===== config.mk =====
export PLATFORM = asap7
export DESIGN_NAME = hi_adc_wb_regs
export DESIGN_NICKNAME = d
export VERILOG_FILES = /design/src/rtl/hi_adc_wb_regs.sv
export SDC_FILE = /design/constraint.sdc
export NUM_CORES = 1
export LEC_CHECK = 0
export BUFFER_PORTS_ARGS = -buffer_cell BUFx4_ASAP7_75t_R
export CAP_MARGIN = 30
export CORE_MARGIN = 1
export CORE_UTILIZATION = 60
export CORNER = BC
export DETAILED_ROUTE_END_ITERATION = 8
export PLACE_DENSITY = 0.81
export RECOVER_POWER = 50
export SETUP_SLACK_MARGIN = 5.0
export SYNTH_ARGS = -nofsm -noshare
export SYNTH_HDL_FRONTEND = slang
export SYNTH_SLANG_ARGS = --single-unit

===== constraint.sdc =====
# times in ps, capacitances in fF
create_clock -name wb_clk_i -period 300 [get_ports wb_clk_i]
set_input_delay 15 -clock wb_clk_i [delete_from_list [all_inputs] [get_ports wb_clk_i]]
set_output_delay 15 -clock wb_clk_i [all_outputs]
set_load 1 [all_outputs]

===== src/rtl/hi_adc_wb_regs.sv =====
// Wishbone register block for a multi-channel ADC with a live->RAW snapshot engine.
// Define HI_ADC_OVR_EN to build per-channel fresh flags and the overrun interrupt (IRQ_PEND[1]).
module hi_adc_wb_regs #(
  parameter int N_CH = 8,
  parameter int DW   = 24
) (
  input  logic          wb_clk_i,
  input  logic          wb_rst_i,
  input  logic          wbs_cyc_i,
  input  logic          wbs_stb_i,
  input  logic          wbs_we_i,
  input  logic [3:0]    wbs_sel_i,
  input  logic [31:0]   wbs_adr_i,
  input  logic [31:0]   wbs_dat_i,
  output logic          wbs_ack_o,
  output logic [31:0]   wbs_dat_o,
  input  logic [7:0]    core_status,
  input  logic          adc_smp_valid,
  input  logic [2:0]    adc_smp_ch,
  input  logic [DW-1:0] adc_smp_data,
  output logic          ctrl_enable,
  output logic          ctrl_start,
  output logic          snap_busy,
  output logic          irq_o
);
  typedef enum logic [1:0] {IDLE, COPY, DONE} state_t;

  localparam logic [3:0] MAX_CH = 4'(N_CH);

  state_t        state_reg;
  logic          ack_reg;
  logic [31:0]   dat_reg;
  logic          enable_reg;
  logic          start_reg;
  logic          irq_reg;
  logic [1:0]    irq_en_reg;
  logic [1:0]    irq_pend_reg;
  logic [1:0]    pend_next;
  logic [3:0]    num_ch_reg;
  logic [3:0]    copy_cnt_reg;
  logic [2:0]    idx_reg;
  logic [31:0]   snap_cnt_reg;
  logic [DW-1:0] live_reg [N_CH];
  logic [DW-1:0] raw_reg  [N_CH];
  logic [31:0]   raw_ext  [8];
  logic [N_CH-1:0] smp_hit;
  logic [N_CH-1:0] copy_sel;

  logic        accept;
  logic        wr0;
  logic [29:0] word;
  logic [29:0] raw_rel;
  logic        hit_ctrl, hit_irq_en, hit_pend, hit_cfg, hit_cmd;
  logic        snap_req;
  logic        done_now;
  logic        overrun;
  logic [1:0]  en_mask;
  logic [1:0]  pend_clr;
  logic [31:0] rd_data;
  logic        unused_bits;

  assign accept     = wbs_cyc_i & wbs_stb_i & ~ack_reg;
  assign wr0        = accept & wbs_we_i & wbs_sel_i[0];
  assign word       = wbs_adr_i[31:2];
  assign raw_rel    = word - 30'h84;
  assign hit_ctrl   = (word == 30'h40);
  assign hit_irq_en = (word == 30'h41);
  assign hit_pend   = (word == 30'h43);
  assign hit_cfg    = (word == 30'h80);
  assign hit_cmd    = (word == 30'h81);
  assign snap_req   = wr0 & hit_cmd & wbs_dat_i[0] & enable_reg & (state_reg == IDLE);
  assign done_now   = (state_reg == DONE);
  assign unused_bits = ^{wbs_adr_i[1:0], wbs_dat_i[31:4], wbs_sel_i[3:1]};

  genvar gi;
  generate
    for (gi = 0; gi < N_CH; gi++) begin : g_ch
      assign smp_hit[gi]  = adc_smp_valid & (adc_smp_ch == 3'(gi));
      assign copy_sel[gi] = (state_reg == COPY) & (idx_reg == 3'(gi));

      // Nonblocking copy picks up the live value from before any same-cycle sample.
      always_ff @(posedge wb_clk_i) begin
        if (wb_rst_i) begin
          live_reg[gi] <= '0;
          raw_reg[gi]  <= '0;
        end else begin
          if (smp_hit[gi])
            live_reg[gi] <= adc_smp_data;
          if (copy_sel[gi])
            raw_reg[gi] <= live_reg[gi];
        end
      end
    end

    for (gi = 0; gi < 8; gi++) begin : g_raw_rd
      if (gi < N_CH) begin : g_impl
        assign raw_ext[gi] = 32'($signed(raw_reg[gi]));
      end else begin : g_zero
        assign raw_ext[gi] = 32'h0;
      end
    end
  endgenerate

`ifdef HI_ADC_OVR_EN
  logic [N_CH-1:0] fresh_reg;

  generate
    for (gi = 0; gi < N_CH; gi++) begin : g_fresh
      always_ff @(posedge wb_clk_i) begin
        if (wb_rst_i)
          fresh_reg[gi] <= 1'b0;
        else if (smp_hit[gi])
          fresh_reg[gi] <= 1'b1;
        else if (copy_sel[gi])
          fresh_reg[gi] <= 1'b0;
      end
    end
  endgenerate

  assign overrun = |(smp_hit & fresh_reg & ~copy_sel);
  assign en_mask = 2'b11;
`else
  assign overrun = 1'b0;
  assign en_mask = 2'b01;
`endif

  // Set wins over a same-cycle write-one-to-clear.
  assign pend_clr  = (wr0 & hit_pend) ? wbs_dat_i[1:0] : 2'b00;
  assign pend_next = ((irq_pend_reg & ~pend_clr) | {overrun, done_now}) & en_mask;

  always_comb begin
    rd_data = 32'h0;
    case (word)
      30'h00:  rd_data = 32'h4849_4348;
      30'h01:  rd_data = 32'h0000_0002;
      30'h41:  rd_data = {30'h0, irq_en_reg};
      30'h42:  rd_data = {24'h0, core_status};
      30'h43:  rd_data = {30'h0, irq_pend_reg};
      30'h80:  rd_data = {23'h0, snap_busy, 4'h0, num_ch_reg};
      30'h82:  rd_data = snap_cnt_reg;
      default: if (raw_rel < 30'd8) rd_data = raw_ext[raw_rel[2:0]];
    endcase
  end

  always_ff @(posedge wb_clk_i) begin
    if (wb_rst_i) begin
      ack_reg      <= 1'b0;
      dat_reg      <= 32'h0;
      enable_reg   <= 1'b0;
      start_reg    <= 1'b0;
      irq_en_reg   <= 2'b00;
      irq_pend_reg <= 2'b00;
      num_ch_reg   <= 4'h0;
      irq_reg      <= 1'b0;
    end else begin
      ack_reg      <= accept;
      start_reg    <= wr0 & hit_ctrl & wbs_dat_i[1];
      irq_pend_reg <= pend_next;
      irq_reg      <= |(irq_pend_reg & irq_en_reg);
      if (accept)
        dat_reg <= wbs_we_i ? 32'h0 : rd_data;
      if (wr0 & hit_ctrl)
        enable_reg <= wbs_dat_i[0];
      if (wr0 & hit_irq_en)
        irq_en_reg <= wbs_dat_i[1:0] & en_mask;
      if (wr0 & hit_cfg)
        num_ch_reg <= (wbs_dat_i[3:0] > MAX_CH) ? MAX_CH : wbs_dat_i[3:0];
    end
  end

  // Channel count is latched at start so NUM_CH/ENABLE writes cannot disturb a running copy.
  always_ff @(posedge wb_clk_i) begin
    if (wb_rst_i) begin
      state_reg    <= IDLE;
      idx_reg      <= 3'h0;
      copy_cnt_reg <= 4'h0;
      snap_cnt_reg <= 32'h0;
    end else begin
      case (state_reg)
        IDLE: begin
          if (snap_req) begin
            copy_cnt_reg <= num_ch_reg;
            idx_reg      <= 3'h0;
            state_reg    <= (num_ch_reg == 4'h0) ? DONE : COPY;
          end
        end
        COPY: begin
          idx_reg <= idx_reg + 3'h1;
          if (({1'b0, idx_reg} + 4'h1) == copy_cnt_reg)
            state_reg <= DONE;
        end
        DONE: begin
          state_reg    <= IDLE;
          snap_cnt_reg <= snap_cnt_reg + 32'h1;
        end
        default: state_reg <= IDLE;
      endcase
    end
  end

  assign wbs_ack_o   = ack_reg;
  assign wbs_dat_o   = dat_reg;
  assign ctrl_enable = enable_reg;
  assign ctrl_start  = start_reg;
  assign snap_busy   = (state_reg != IDLE);
  assign irq_o       = irq_reg;
endmodule


==> metrics.md, run 1 <==
| Metric | Value |
|---|---|
| Status | `completed` |
| Bufs and invs on worst path | `7` |
| Most frequent cells in the layout | `DFFHQNx1, OR3x1, OAI21x1` |
| Worst reg2reg path startpoint | `snap_cnt_reg[3]` |
| Max Fclk | `3490 MHz` |
| Routed Antenna Nets | `0` |
| Share of cells above drive strength 1 | `0.292` |
| Tot GR Track Use | `0.130` |
| Worst r2r path cells | `7` |
| Clock slew at reported path FFs | `between 10 and 15 ps` |
| R2R Setup Slk | `roughly 33 ps` |
| Starting Density | `0.609` |
| Synth Area per Inst | `approximately 0.13 µm²` |
| Cell family with most CP delay | `buffers and inverters` |
| Clk sinks | `approximately 470` |
| Die area | `between 500 and 600 µm²` |
| Worst path required time | `approximately 360 ps` |
| Maximum VDD drop | `0.00595 V` |
| Ant. Diodes | `0` |
| Deepest clock path buffer count | `3` |
| Hold slack | `2.08 ps` |
| Crit share post-route | `0.954` |
| Worst skew pair latency | `78 ps` |
| PortBufs | `112` |
| Die X | `24.4 µm` |
| Post-DR wirelength/cell | `about 2.5 µm` |
| DRC | `0` |
| Ys flop type | `DFFHQNx1` |
| IO Pins | `146` |
| Hold_buf cts | `150` |
| Most common cell after layout, fill and taps aside | `DFFHQNx1` |
| Cells along the critical path | `BUFx2 > BUFx2 > BUFx2 > BUFx2 > INVx1 > AND3x1 > INVx1 > OR3x2 > BUFx2 > OAI21x1 > OA21x2` |
| First-pass GRT wire length | `between 10 and 15 mm` |
| Post-CTS setup buffer count | `0` |
| Fin. Hold Viols | `0` |
| Overflow after GRT | `0` |
| Power density over the cells | `13900 nW/µm²` |
| Min-Delay Endpoint | `live_reg[1][43]` |
| Slew Viols, Final | `0` |
| Die extent in y | `between 20 and 25 µm` |
| Most frequent CP cell | `BUFx2` |
| Hold WC Path Type | `input pin to flip-flop` |
| Minimum clock period | `~290 ps` |
| Sequential area share after synthesis | `0.452` |
| Setup TNS | `0 ps` |
| CTS resizes | `0` |
| Core area | `495 µm²` |
| Final Setup Violations | `0` |
| CP peak stage delay | `approximately 73 ps` |
| Net count after synthesis | `between 2000 and 2500` |
| Hold path startpoint | `adc_smp_ch[0]` |
| Routed vias | `around 21000` |
| Synth Warn # | `1` |
| Cells after synthesis | `between 2000 and 2500` |
| H-Tree Depth | `1` |
| Routed WL | `about 6.5 mm` |
| Clock skew | `between 10 and 15 ps` |
| RSZ-0062 raised after global routing | `false` |
| Std cell rows | `~80` |
| Crit start category | `input pin` |
| Final nets | `~2500` |
| Largest net degree at the start of global routing | `between 100 and 150` |
| Yosys cell types | `34` |
| CP Capture Type | `flip-flop` |
| Post-DR vias/cell | `approximately 8.1` |
| Ys async rst share | `0` |
| Detailed Place HPWL | `roughly 4.2 mm` |
| End of the worst register-to-register path | `snap_cnt_reg[26]` |
| Crit-path slowest cell | `BUFx2` |
| Gp weighted congestion | `~0.60` |
| Dominant cells by area after synthesis | `DFFHQNx1, OAI21x1, OR3x1, OA21x2, BUFx2` |
| Drt pass-1 iters | `4` |
| Area leader, netlist | `DFFHQNx1` |
| Hold path depth | `3` |
| Drt initial violations | `around 590` |
| #FFs+latches synth | `~470` |
| CP arrival | `between 300 and 400 ps` |
| Root buf cell | `BUFx8` |
| Rel. slew slack | `0.0120` |
| Vias in the first global route | `about 19000` |
| WS Path Type | `input pin to flip-flop` |
| Post-synth top area share | `0.452` |
| Number of max-cap violations | `0` |
| Leak Pwr | `roughly 220 nW` |
| CTS Buf Count | `24` |
| Area grow syn2layout | `9.87%` |
| Slew @ Worst Pin | `between 300 and 400 ps` |
| CTS tree | `built` |
| Synthesized area | `around 300 µm²` |
| Crit Path Max Fanout | `48` |
power by group:
part / internal (mW) / switching (mW) / leakage [nW]
combinational: 0.156 / 0.177 / 130
clock: 1.01 / 0.834 / 10.9
sequential: 2.39 / 0.0268 / 76.9
metal layers:
metal / track usage / wire [µm] / share of wire / up-vias
M4: 0.0293 / 849 / 0.13 / 108
M1: - / - / - / 8107
M3: 0.276 / 3290 / 0.50 / 1370
M6: 0 / 0 / 0 / 0
M2: 0.312 / 2290 / 0.35 / 11500
M5: 0.0147 / 105 / 0.016 / 0
M7: 0 / 0 / 0 / -
final cells by class:
class,count,area (µm²)
inverters,227,9.93
fillers,2316,164
repair buffers,319,27.5
clock inverters,4,0.700
multi-input cells,1387,142
flip-flops and latches,467,136
well taps,164,4.78
clock buffers,36,10.4
cells by family (layout without fill, tap and decap cells):
logic type | count (synthesis) | after routing | synth area share
and+or+nand+nor | 629 | 629 | 0.187
xor gates and xnor gates | 24 | 24 | 0.0128
buffers and inverters | 413 | 586 | 0.0786
DFF | 467 | 467 | 0.452
AOI/OAI and AO/OA | 734 | 734 | 0.270
metrics by stage:
step	setup WS (ps)	instances	cell area, µm²	util	total power [mW]
2_1_floorplan	29.6	2267	301	-	2.71
3_3_place_gp	33.4	2413	310	0.626	2.78
3_5_place_dp	28.8	2413	310	0.626	2.79
4_1_cts	35.0	2603	332	0.671	4.59
5_1_grt	19.0	2604	331	0.669	4.66
6_report	13.7	2604	331	0.669	4.59
Yosys cell counts (all sizes together) (17+ instances only):
library cell / count
AND2: 44
AND3: 30
AO21: 146
AOI21: 17
BUF: 186
DFFHQN: 467
INV: 227
NAND2: 97
OA21: 142
OA211: 83
OAI21: 301
OR2: 37
OR3: 356
OR4: 22
worst reg2reg max path, stage by stage, from the launching register on:
cell,delay [ps]
DFFHQNx1,46
OR4x1,40
OR3x1,29
OR2x2,26
OR5x1,46
OR4x1,32
XOR2x2,25
AND2x2,14
worst max path at each step:
stage / depth (start not counted) / endpoint / startpoint / slack, ps
floorplan: 7 / snap_cnt_reg[31] / snap_cnt_reg[2] / 30
global placement: 8 / wbs_dat_o[10] / wbs_adr_i[8] / 33
detailed placement: 8 / wbs_dat_o[6] / wbs_adr_i[3] / 29
CTS: 7 / snap_cnt_reg[26] / snap_cnt_reg[3] / 35
global route: 11 / live_reg[1][17] / wb_rst_i / 19
finish: 11 / live_reg[1][21] / wb_rst_i / 14
(Power assumes the default switching activity.)
==> inputs of run 2 (changes only) <==
--- a/config.mk
+++ b/config.mk
@@ -10,6 +10,7 @@
 export CORE_MARGIN = 1
 export CORE_UTILIZATION = 60
 export CORNER = BC
+export CTS_BUF_LIST = BUFx4_ASAP7_75t_R BUFx8_ASAP7_75t_R
 export DETAILED_ROUTE_END_ITERATION = 8
 export PLACE_DENSITY = 0.81
 export RECOVER_POWER = 50
==> run 2 against run 1 <==
Maximum frequency grew 2.0%. Clock skew shrank 4.8 ps. Clock power up 3%. Total power rose by 1.2%. Design area fell by 0.46%. Worst setup slack gained 5.7 ps. Sequential cell count is the same.
==> metrics.md, run 2 (synthesized netlist as in run 1, its figures left out) <==
| Metric | Value |
|---|---|
| Status | `completed` |
| Power density over the cells | `~14000 nW/µm²` |
| Maximum VDD drop | `about 0.0063 V` |
| Placed cells | `2413` |
| Clock slew at reported path FFs | `13 ps` |
| Most common cell after layout, fill and taps aside | `DFFHQNx1` |
| Drt pass-1 iters | `6` |
| Max Fclk | `approximately 3600 MHz` |
| Leak Pwr | `approximately 220 nW` |
| Crit share post-route | `0.936` |
| WS Path Type | `input pin to flip-flop` |
| IO Pins | `roughly 150` |
| Bufs and invs on worst path | `6` |
| Routed vias | `between 20000 and 25000` |
| Drt initial violations | `around 540` |
| Cells along the critical path | `BUFx2 > BUFx2 > INVx1 > AND3x1 > AND3x1 > BUFx2 > OR3x1 > INVx1 > AO21x1 > BUFx2` |
| Power Total | `between 4 and 5 mW` |
| Clk sinks | `467` |
| Cell family with most CP delay | `buffers and inverters` |
| Finished Core Util | `0.666` |
| RSZ-0062 raised after global routing | `false` |
| CP Capture Type | `flip-flop` |
| Setup ws final | `19.3 ps` |
| Pre-CTS setup slack | `between 20 and 30 ps` |
| H-Tree Depth | `2` |
| CTS Buf Count | `51` |
| Overflow after GRT | `0` |
| Ant. Diodes | `0` |
| Hold WC Path Type | `input pin to flip-flop` |
| Fin. Hold Viols | `0` |
| Worst skew pair latency | `between 60 and 70 ps` |
| DRC | `0` |
| Worst path required time | `about 360 ps` |
| Post-DR vias/cell | `around 8.2` |
| Area grow syn2layout | `9.37%` |
| Setup TNS | `0 ps` |
| Number of max-cap violations | `0` |
| Detailed Place HPWL | `between 4 and 5 mm` |
| Tot GR Track Use | `0.131` |
| M2 wire length | `about 2.3 mm` |
| M3 routed WL | `3.25 mm` |
| Starting Density | `0.609` |
| Largest net degree at the start of global routing | `120` |
| Slew @ Worst Pin | `around 260 ps` |
| Routed WL | `6.57 mm` |
| Die extent in y | `between 20 and 25 µm` |
| Vias in the first global route | `about 19000` |
| First-pass GRT wire length | `approximately 10 mm` |
| Final Non-Filler Cells | `2600` |
| Final Setup Violations | `0` |
| Die area | `just under 600 µm²` |
| Post-DR wirelength/cell | `2.53 µm` |
| Most frequent cells in the layout | `DFFHQNx1, OR3x1, OAI21x1` |
| Routed Antenna Nets | `0` |
| Rel. slew slack | `0.200` |
| CP peak stage delay | `around 54 ps` |
| CP arrival | `342 ps` |
| Post-CTS setup buffer count | `0` |
| PortBufs | `approximately 110` |
| Root buf cell | `BUFx8` |
| Share of cells above drive strength 1 | `0.291` |
| Crit start category | `input pin` |
| Minimum clock period | `approximately 280 ps` |
| Std cell rows | `between 80 and 90` |
| Crit-path slowest cell | `BUFx2` |
| CTS tree | `built` |
| Die X | `approximately 24 µm` |
| Most frequent CP cell | `BUFx2` |
| DR WL M4 | `898 µm` |
| Gp weighted congestion | `around 0.60` |
| Slew Viols, Final | `0` |
| Core area | `~490 µm²` |
| Crit Path Max Fanout | `54` |
| Final nets | `approximately 2500` |
| Deepest clock path buffer count | `3` |
| Clock skew | `roughly 5.3 ps` |
-- run 2: area by class of cell --
class	instances	area, µm²
repair buffers	271	24.0
well taps	164	4.78
fillers	2355	165
clock buffers	77	12.6
flip-flops and latches	467	136
clock inverters	7	0.525
multi-input cells	1387	142
inverters	227	9.93
-- run 2: per-stage QoR --
stage / hold WS [ps] / instance area [µm²]
5_1_grt: 0.265 / 330
2_1_floorplan: 14.5 / 301
3_3_place_gp: 33.0 / 310
4_1_cts: 0.100 / 331
6_report: 3.25 / 330
3_5_place_dp: 33.5 / 310
-- run 2: metal layers --
layer  vias to the layer above  share of wire  GRT usage
M1                        8082              -          -
M2                       11500           0.35      0.309
M3                        1477           0.50      0.274
M4                         144           0.14     0.0337
M5                           5          0.019     0.0213
M6                           0        0.00091          0
M7                           -              0          0
-- run 2: timing repair --
item                       CTS  global route
hold endpoints to repair   250             1
resized for setup            0             0
setup endpoints to repair    0             0
hold buffers               102             1
-- run 2: path summary, 6_finish.rpt --
kind | slack [ps] | from | cells past startpoint | endpoint
max | 19 | wb_rst_i | 10 | live_reg[1][75]
min | 3 | adc_smp_data[7] | 4 | live_reg[1][79]
max reg2reg | 30 | state_reg[0] | 7 | snap_cnt_reg[30]
min reg2reg | 31 | live_reg[1][27] | 1 | raw_reg[1][27]
-- run 2: worst register-to-register path, stage by stage (launching register included) --
cell and delay (ps):
DFFHQNx1 40, INVx1 20, OR4x1 43, OR5x1 48, OR4x1 37, OR4x1 31
XOR2x2 26, AND2x2 14
-- run 2: report_power, final --
| group | switching (mW) | total [mW] | internal, mW |
|---|---|---|---|
| combinational | 0.174 | 0.323 | 0.149 |
| clock | 0.824 | 1.90 | 1.08 |
| sequential | 0.0267 | 2.42 | 2.39 |
| total | 1.02 | 4.64 | 3.62 |
==> inputs of run 3 (changes only) <==
--- a/config.mk
+++ b/config.mk
@@ -5,6 +5,7 @@
 export SDC_FILE = /design/constraint.sdc
 export NUM_CORES = 1
 export LEC_CHECK = 0
+export ABC_AREA = 1
 export BUFFER_PORTS_ARGS = -buffer_cell BUFx4_ASAP7_75t_R
 export CAP_MARGIN = 30
 export CORE_MARGIN = 1
==> run 3 against run 2 <==
Synthesized cell count down 3.6%. Synthesized area shrank 4.6%. Total power fell by 0.74%. Clock skew rose by 1.7 ps. Worst setup slack gained 11 ps. Global-route usage is 0.86 points higher. Routed wire length increased by 1.7%. Critical path type is now flip-flop to flip-flop. Largest power group unchanged. Highest routed layer unchanged.
==> metrics.md, run 3 <==
| Metric | Value |
|---|---|
| Status | `completed` |
| Worst reg2reg path startpoint | `state_reg[1]` |
| Vias in the first global route | `19400` |
| Worst skew pair latency | `70 ps` |
| Dominant cells by area after synthesis | `DFFHQNx1, AO32x1, INVx1, BUFx2, AO22x1` |
| Clock skew | `~7 ps` |
| Crit Path Max Fanout | `18` |
| Share of cells above drive strength 1 | `0.200` |
| Die X | `around 24 µm` |
| Crit share post-route | `0.900` |
| Crit start category | `flip-flop` |
| Crit. Startpoint | `state_reg[1]` |
| CP Capture Type | `flip-flop` |
| Overflow after GRT | `0` |
| Area grow syn2layout | `10.8%` |
| Minimum clock period | `between 200 and 300 ps` |
| Drt pass-1 iters | `4` |
| R2R Setup Slk | `30 ps` |
| Routed WL | `roughly 6.7 mm` |
| Starting Density | `0.610` |
| H-Tree Depth | `2` |
| End of the worst register-to-register path | `raw_reg[0][42]` |
| Deepest clock path buffer count | `3` |
| Core area | `between 400 and 500 µm²` |
| Ys flop type | `DFFHQNx1` |
| Finished Core Util | `0.676` |
| IO Pins | `roughly 150` |
| Rel. slew slack | `0.450` |
| Most frequent cells in the layout | `INVx1, DFFHQNx1, AO32x1` |
| Ant. Diodes | `0` |
| Worst setup path end | `raw_reg[0][42]` |
| Clk sinks | `approximately 470` |
| Tot GR Track Use | `0.140` |
| Yosys cell types | `35` |
| First-pass GRT wire length | `slightly above 10 mm` |
| Max Fclk | `roughly 3700 MHz` |
| Post-DR wirelength/cell | `2.61 µm` |
| Area of the multi-input gates | `approximately 120 µm²` |
| Final nets | `between 2000 and 2500` |
| Cells after synthesis | `2186` |
| Root buf cell | `BUFx8` |
| PortBufs | `112` |
| Synthesized area | `~290 µm²` |
| Sequential area share after synthesis | `0.474` |
| CTS tree | `built` |
| Clock slew at reported path FFs | `12 ps` |
| WS Path Type | `flip-flop to flip-flop` |
| Drt initial violations | `566` |
| Post-synth top area share | `0.474` |
| Worst r2r path cells | `7` |
| M2 wire length | `roughly 2.0 mm` |
| Max Used Layer | `M6` |
| Slew Viols, Final | `0` |
| Post-CTS setup buffer count | `0` |
| Post-DR vias/cell | `around 8.4` |
| Routed vias | `approximately 21000` |
| Gp weighted congestion | `0.588` |
| Hold WC Path Type | `input pin to flip-flop` |
| Register area | `136 µm²` |
| Slew @ Worst Pin | `176 ps` |
| Fin. Hold Viols | `0` |
| Ys async rst share | `0` |
| Final Setup Violations | `0` |
| CP arrival | `between 300 and 400 ps` |
| Leak Pwr | `193 nW` |
| Synth top cells by count | `INVx1, DFFHQNx1, AO32x1, BUFx2, NOR2x1` |
| Top-count cell post-synth | `INVx1` |
| DRC | `0` |
| Synth Warn # | `1` |
| Routed Antenna Nets | `0` |
| Fill cells | `~2300` |
| Synth Area per Inst | `about 0.13 µm²` |
| Power density over the cells | `approximately 14000 nW/µm²` |
| Area leader, netlist | `DFFHQNx1` |
| Die area | `roughly 570 µm²` |
| Detailed Place HPWL | `between 4 and 5 mm` |
| Maximum VDD drop | `0.00823 V` |
| Number of max-cap violations | `0` |
| Largest net degree at the start of global routing | `55` |
| Net count after synthesis | `between 2000 and 2500` |
| #FFs+latches synth | `approximately 470` |
| M3 routed WL | `3.44 mm` |
| Worst path required time | `~360 ps` |
| Most common cell after layout, fill and taps aside | `INVx1` |
| Setup TNS | `0 ps` |
| CTS Buf Count | `50` |
| DR WL M4 | `between 1 and 1.5 mm` |
| Die extent in y | `around 24 µm` |
| RSZ-0062 raised after global routing | `false` |
| Std cell rows | `80` |
## run 3: stage by stage
step / hold slack, ps / cell area, µm² / total power, mW / setup WS, ps / cells
global placement: 33.7 / 296 / 2.71 / 35.9 / 2341
finish: 2.27 / 318 / 4.61 / 30.1 / 2556
CTS: 0.171 / 319 / 4.61 / 36.7 / 2556
floorplan: 15.0 / 287 / 2.63 / 51.8 / 2186
global route: 0.253 / 318 / 4.69 / 23.2 / 2556
detailed placement: 34.0 / 297 / 2.72 / 34.1 / 2350
## run 3: layout make-up
class	instances	share of cell area
inverters	502	0.0691
clock buffers	82	0.0409
multi-input cells	1050	0.366
well taps	160	0.0147
clock inverters	7	0.00151
flip-flops and latches	467	0.428
repair buffers	288	0.0804
## run 3: how the worst min path moves through the flow
stage                     from               to  slack, ps  depth (start not counted)
2_1_floorplan     wbs_dat_i[1]       ctrl_start         15                          1
3_3_place_gp      wbs_dat_i[1]       ctrl_start         34                          2
3_5_place_dp      wbs_dat_i[1]       ctrl_start         34                          2
4_1_cts        adc_smp_data[7]  live_reg[0][55]        0.2                          4
5_1_grt           wbs_dat_i[0]  irq_pend_reg[0]        0.3                          5
6_report       adc_smp_data[7]  live_reg[0][55]          2                          4
## run 3: cells by family after synthesis
family                 after synthesis  synth area share
buffers and inverters              669             0.121
flip-flops                         467             0.474
XOR/XNOR                             6           0.00335
AND/OR/NAND/NOR                    325             0.115
AO/OA/AOI/OAI                      719             0.287
## run 3: power by group
group          internal [mW]  switching, mW
Clock                   1.11          0.824
Combinational          0.104          0.187
Sequential              2.38        0.00618
Total                   3.59           1.02
## run 3: what timing repair did
item                      CTS  global route
gates resized for setup     0             0
hold endpoints to repair  213             0
hold buffers              117             0
## run 3: worst max-delay path: stages (launching register included)
cell	delay, ps
DFFHQNx1	55
INVx1	24
NOR2x1	34
AND3x2	48
AO21x1	17
INVx1	20
BUFx6f	23
AO32x1	31
## run 3: routing by layer
| layer | vias to the layer above | track usage |
|---|---|---|
| M1 | 7978 | - |
| M2 | 11400 | 0.305 |
| M3 | 1819 | 0.306 |
| M4 | 185 | 0.0364 |
| M5 | 2 | 0.0301 |
| M6 | 0 | 0 |
| M7 | - | 0 |
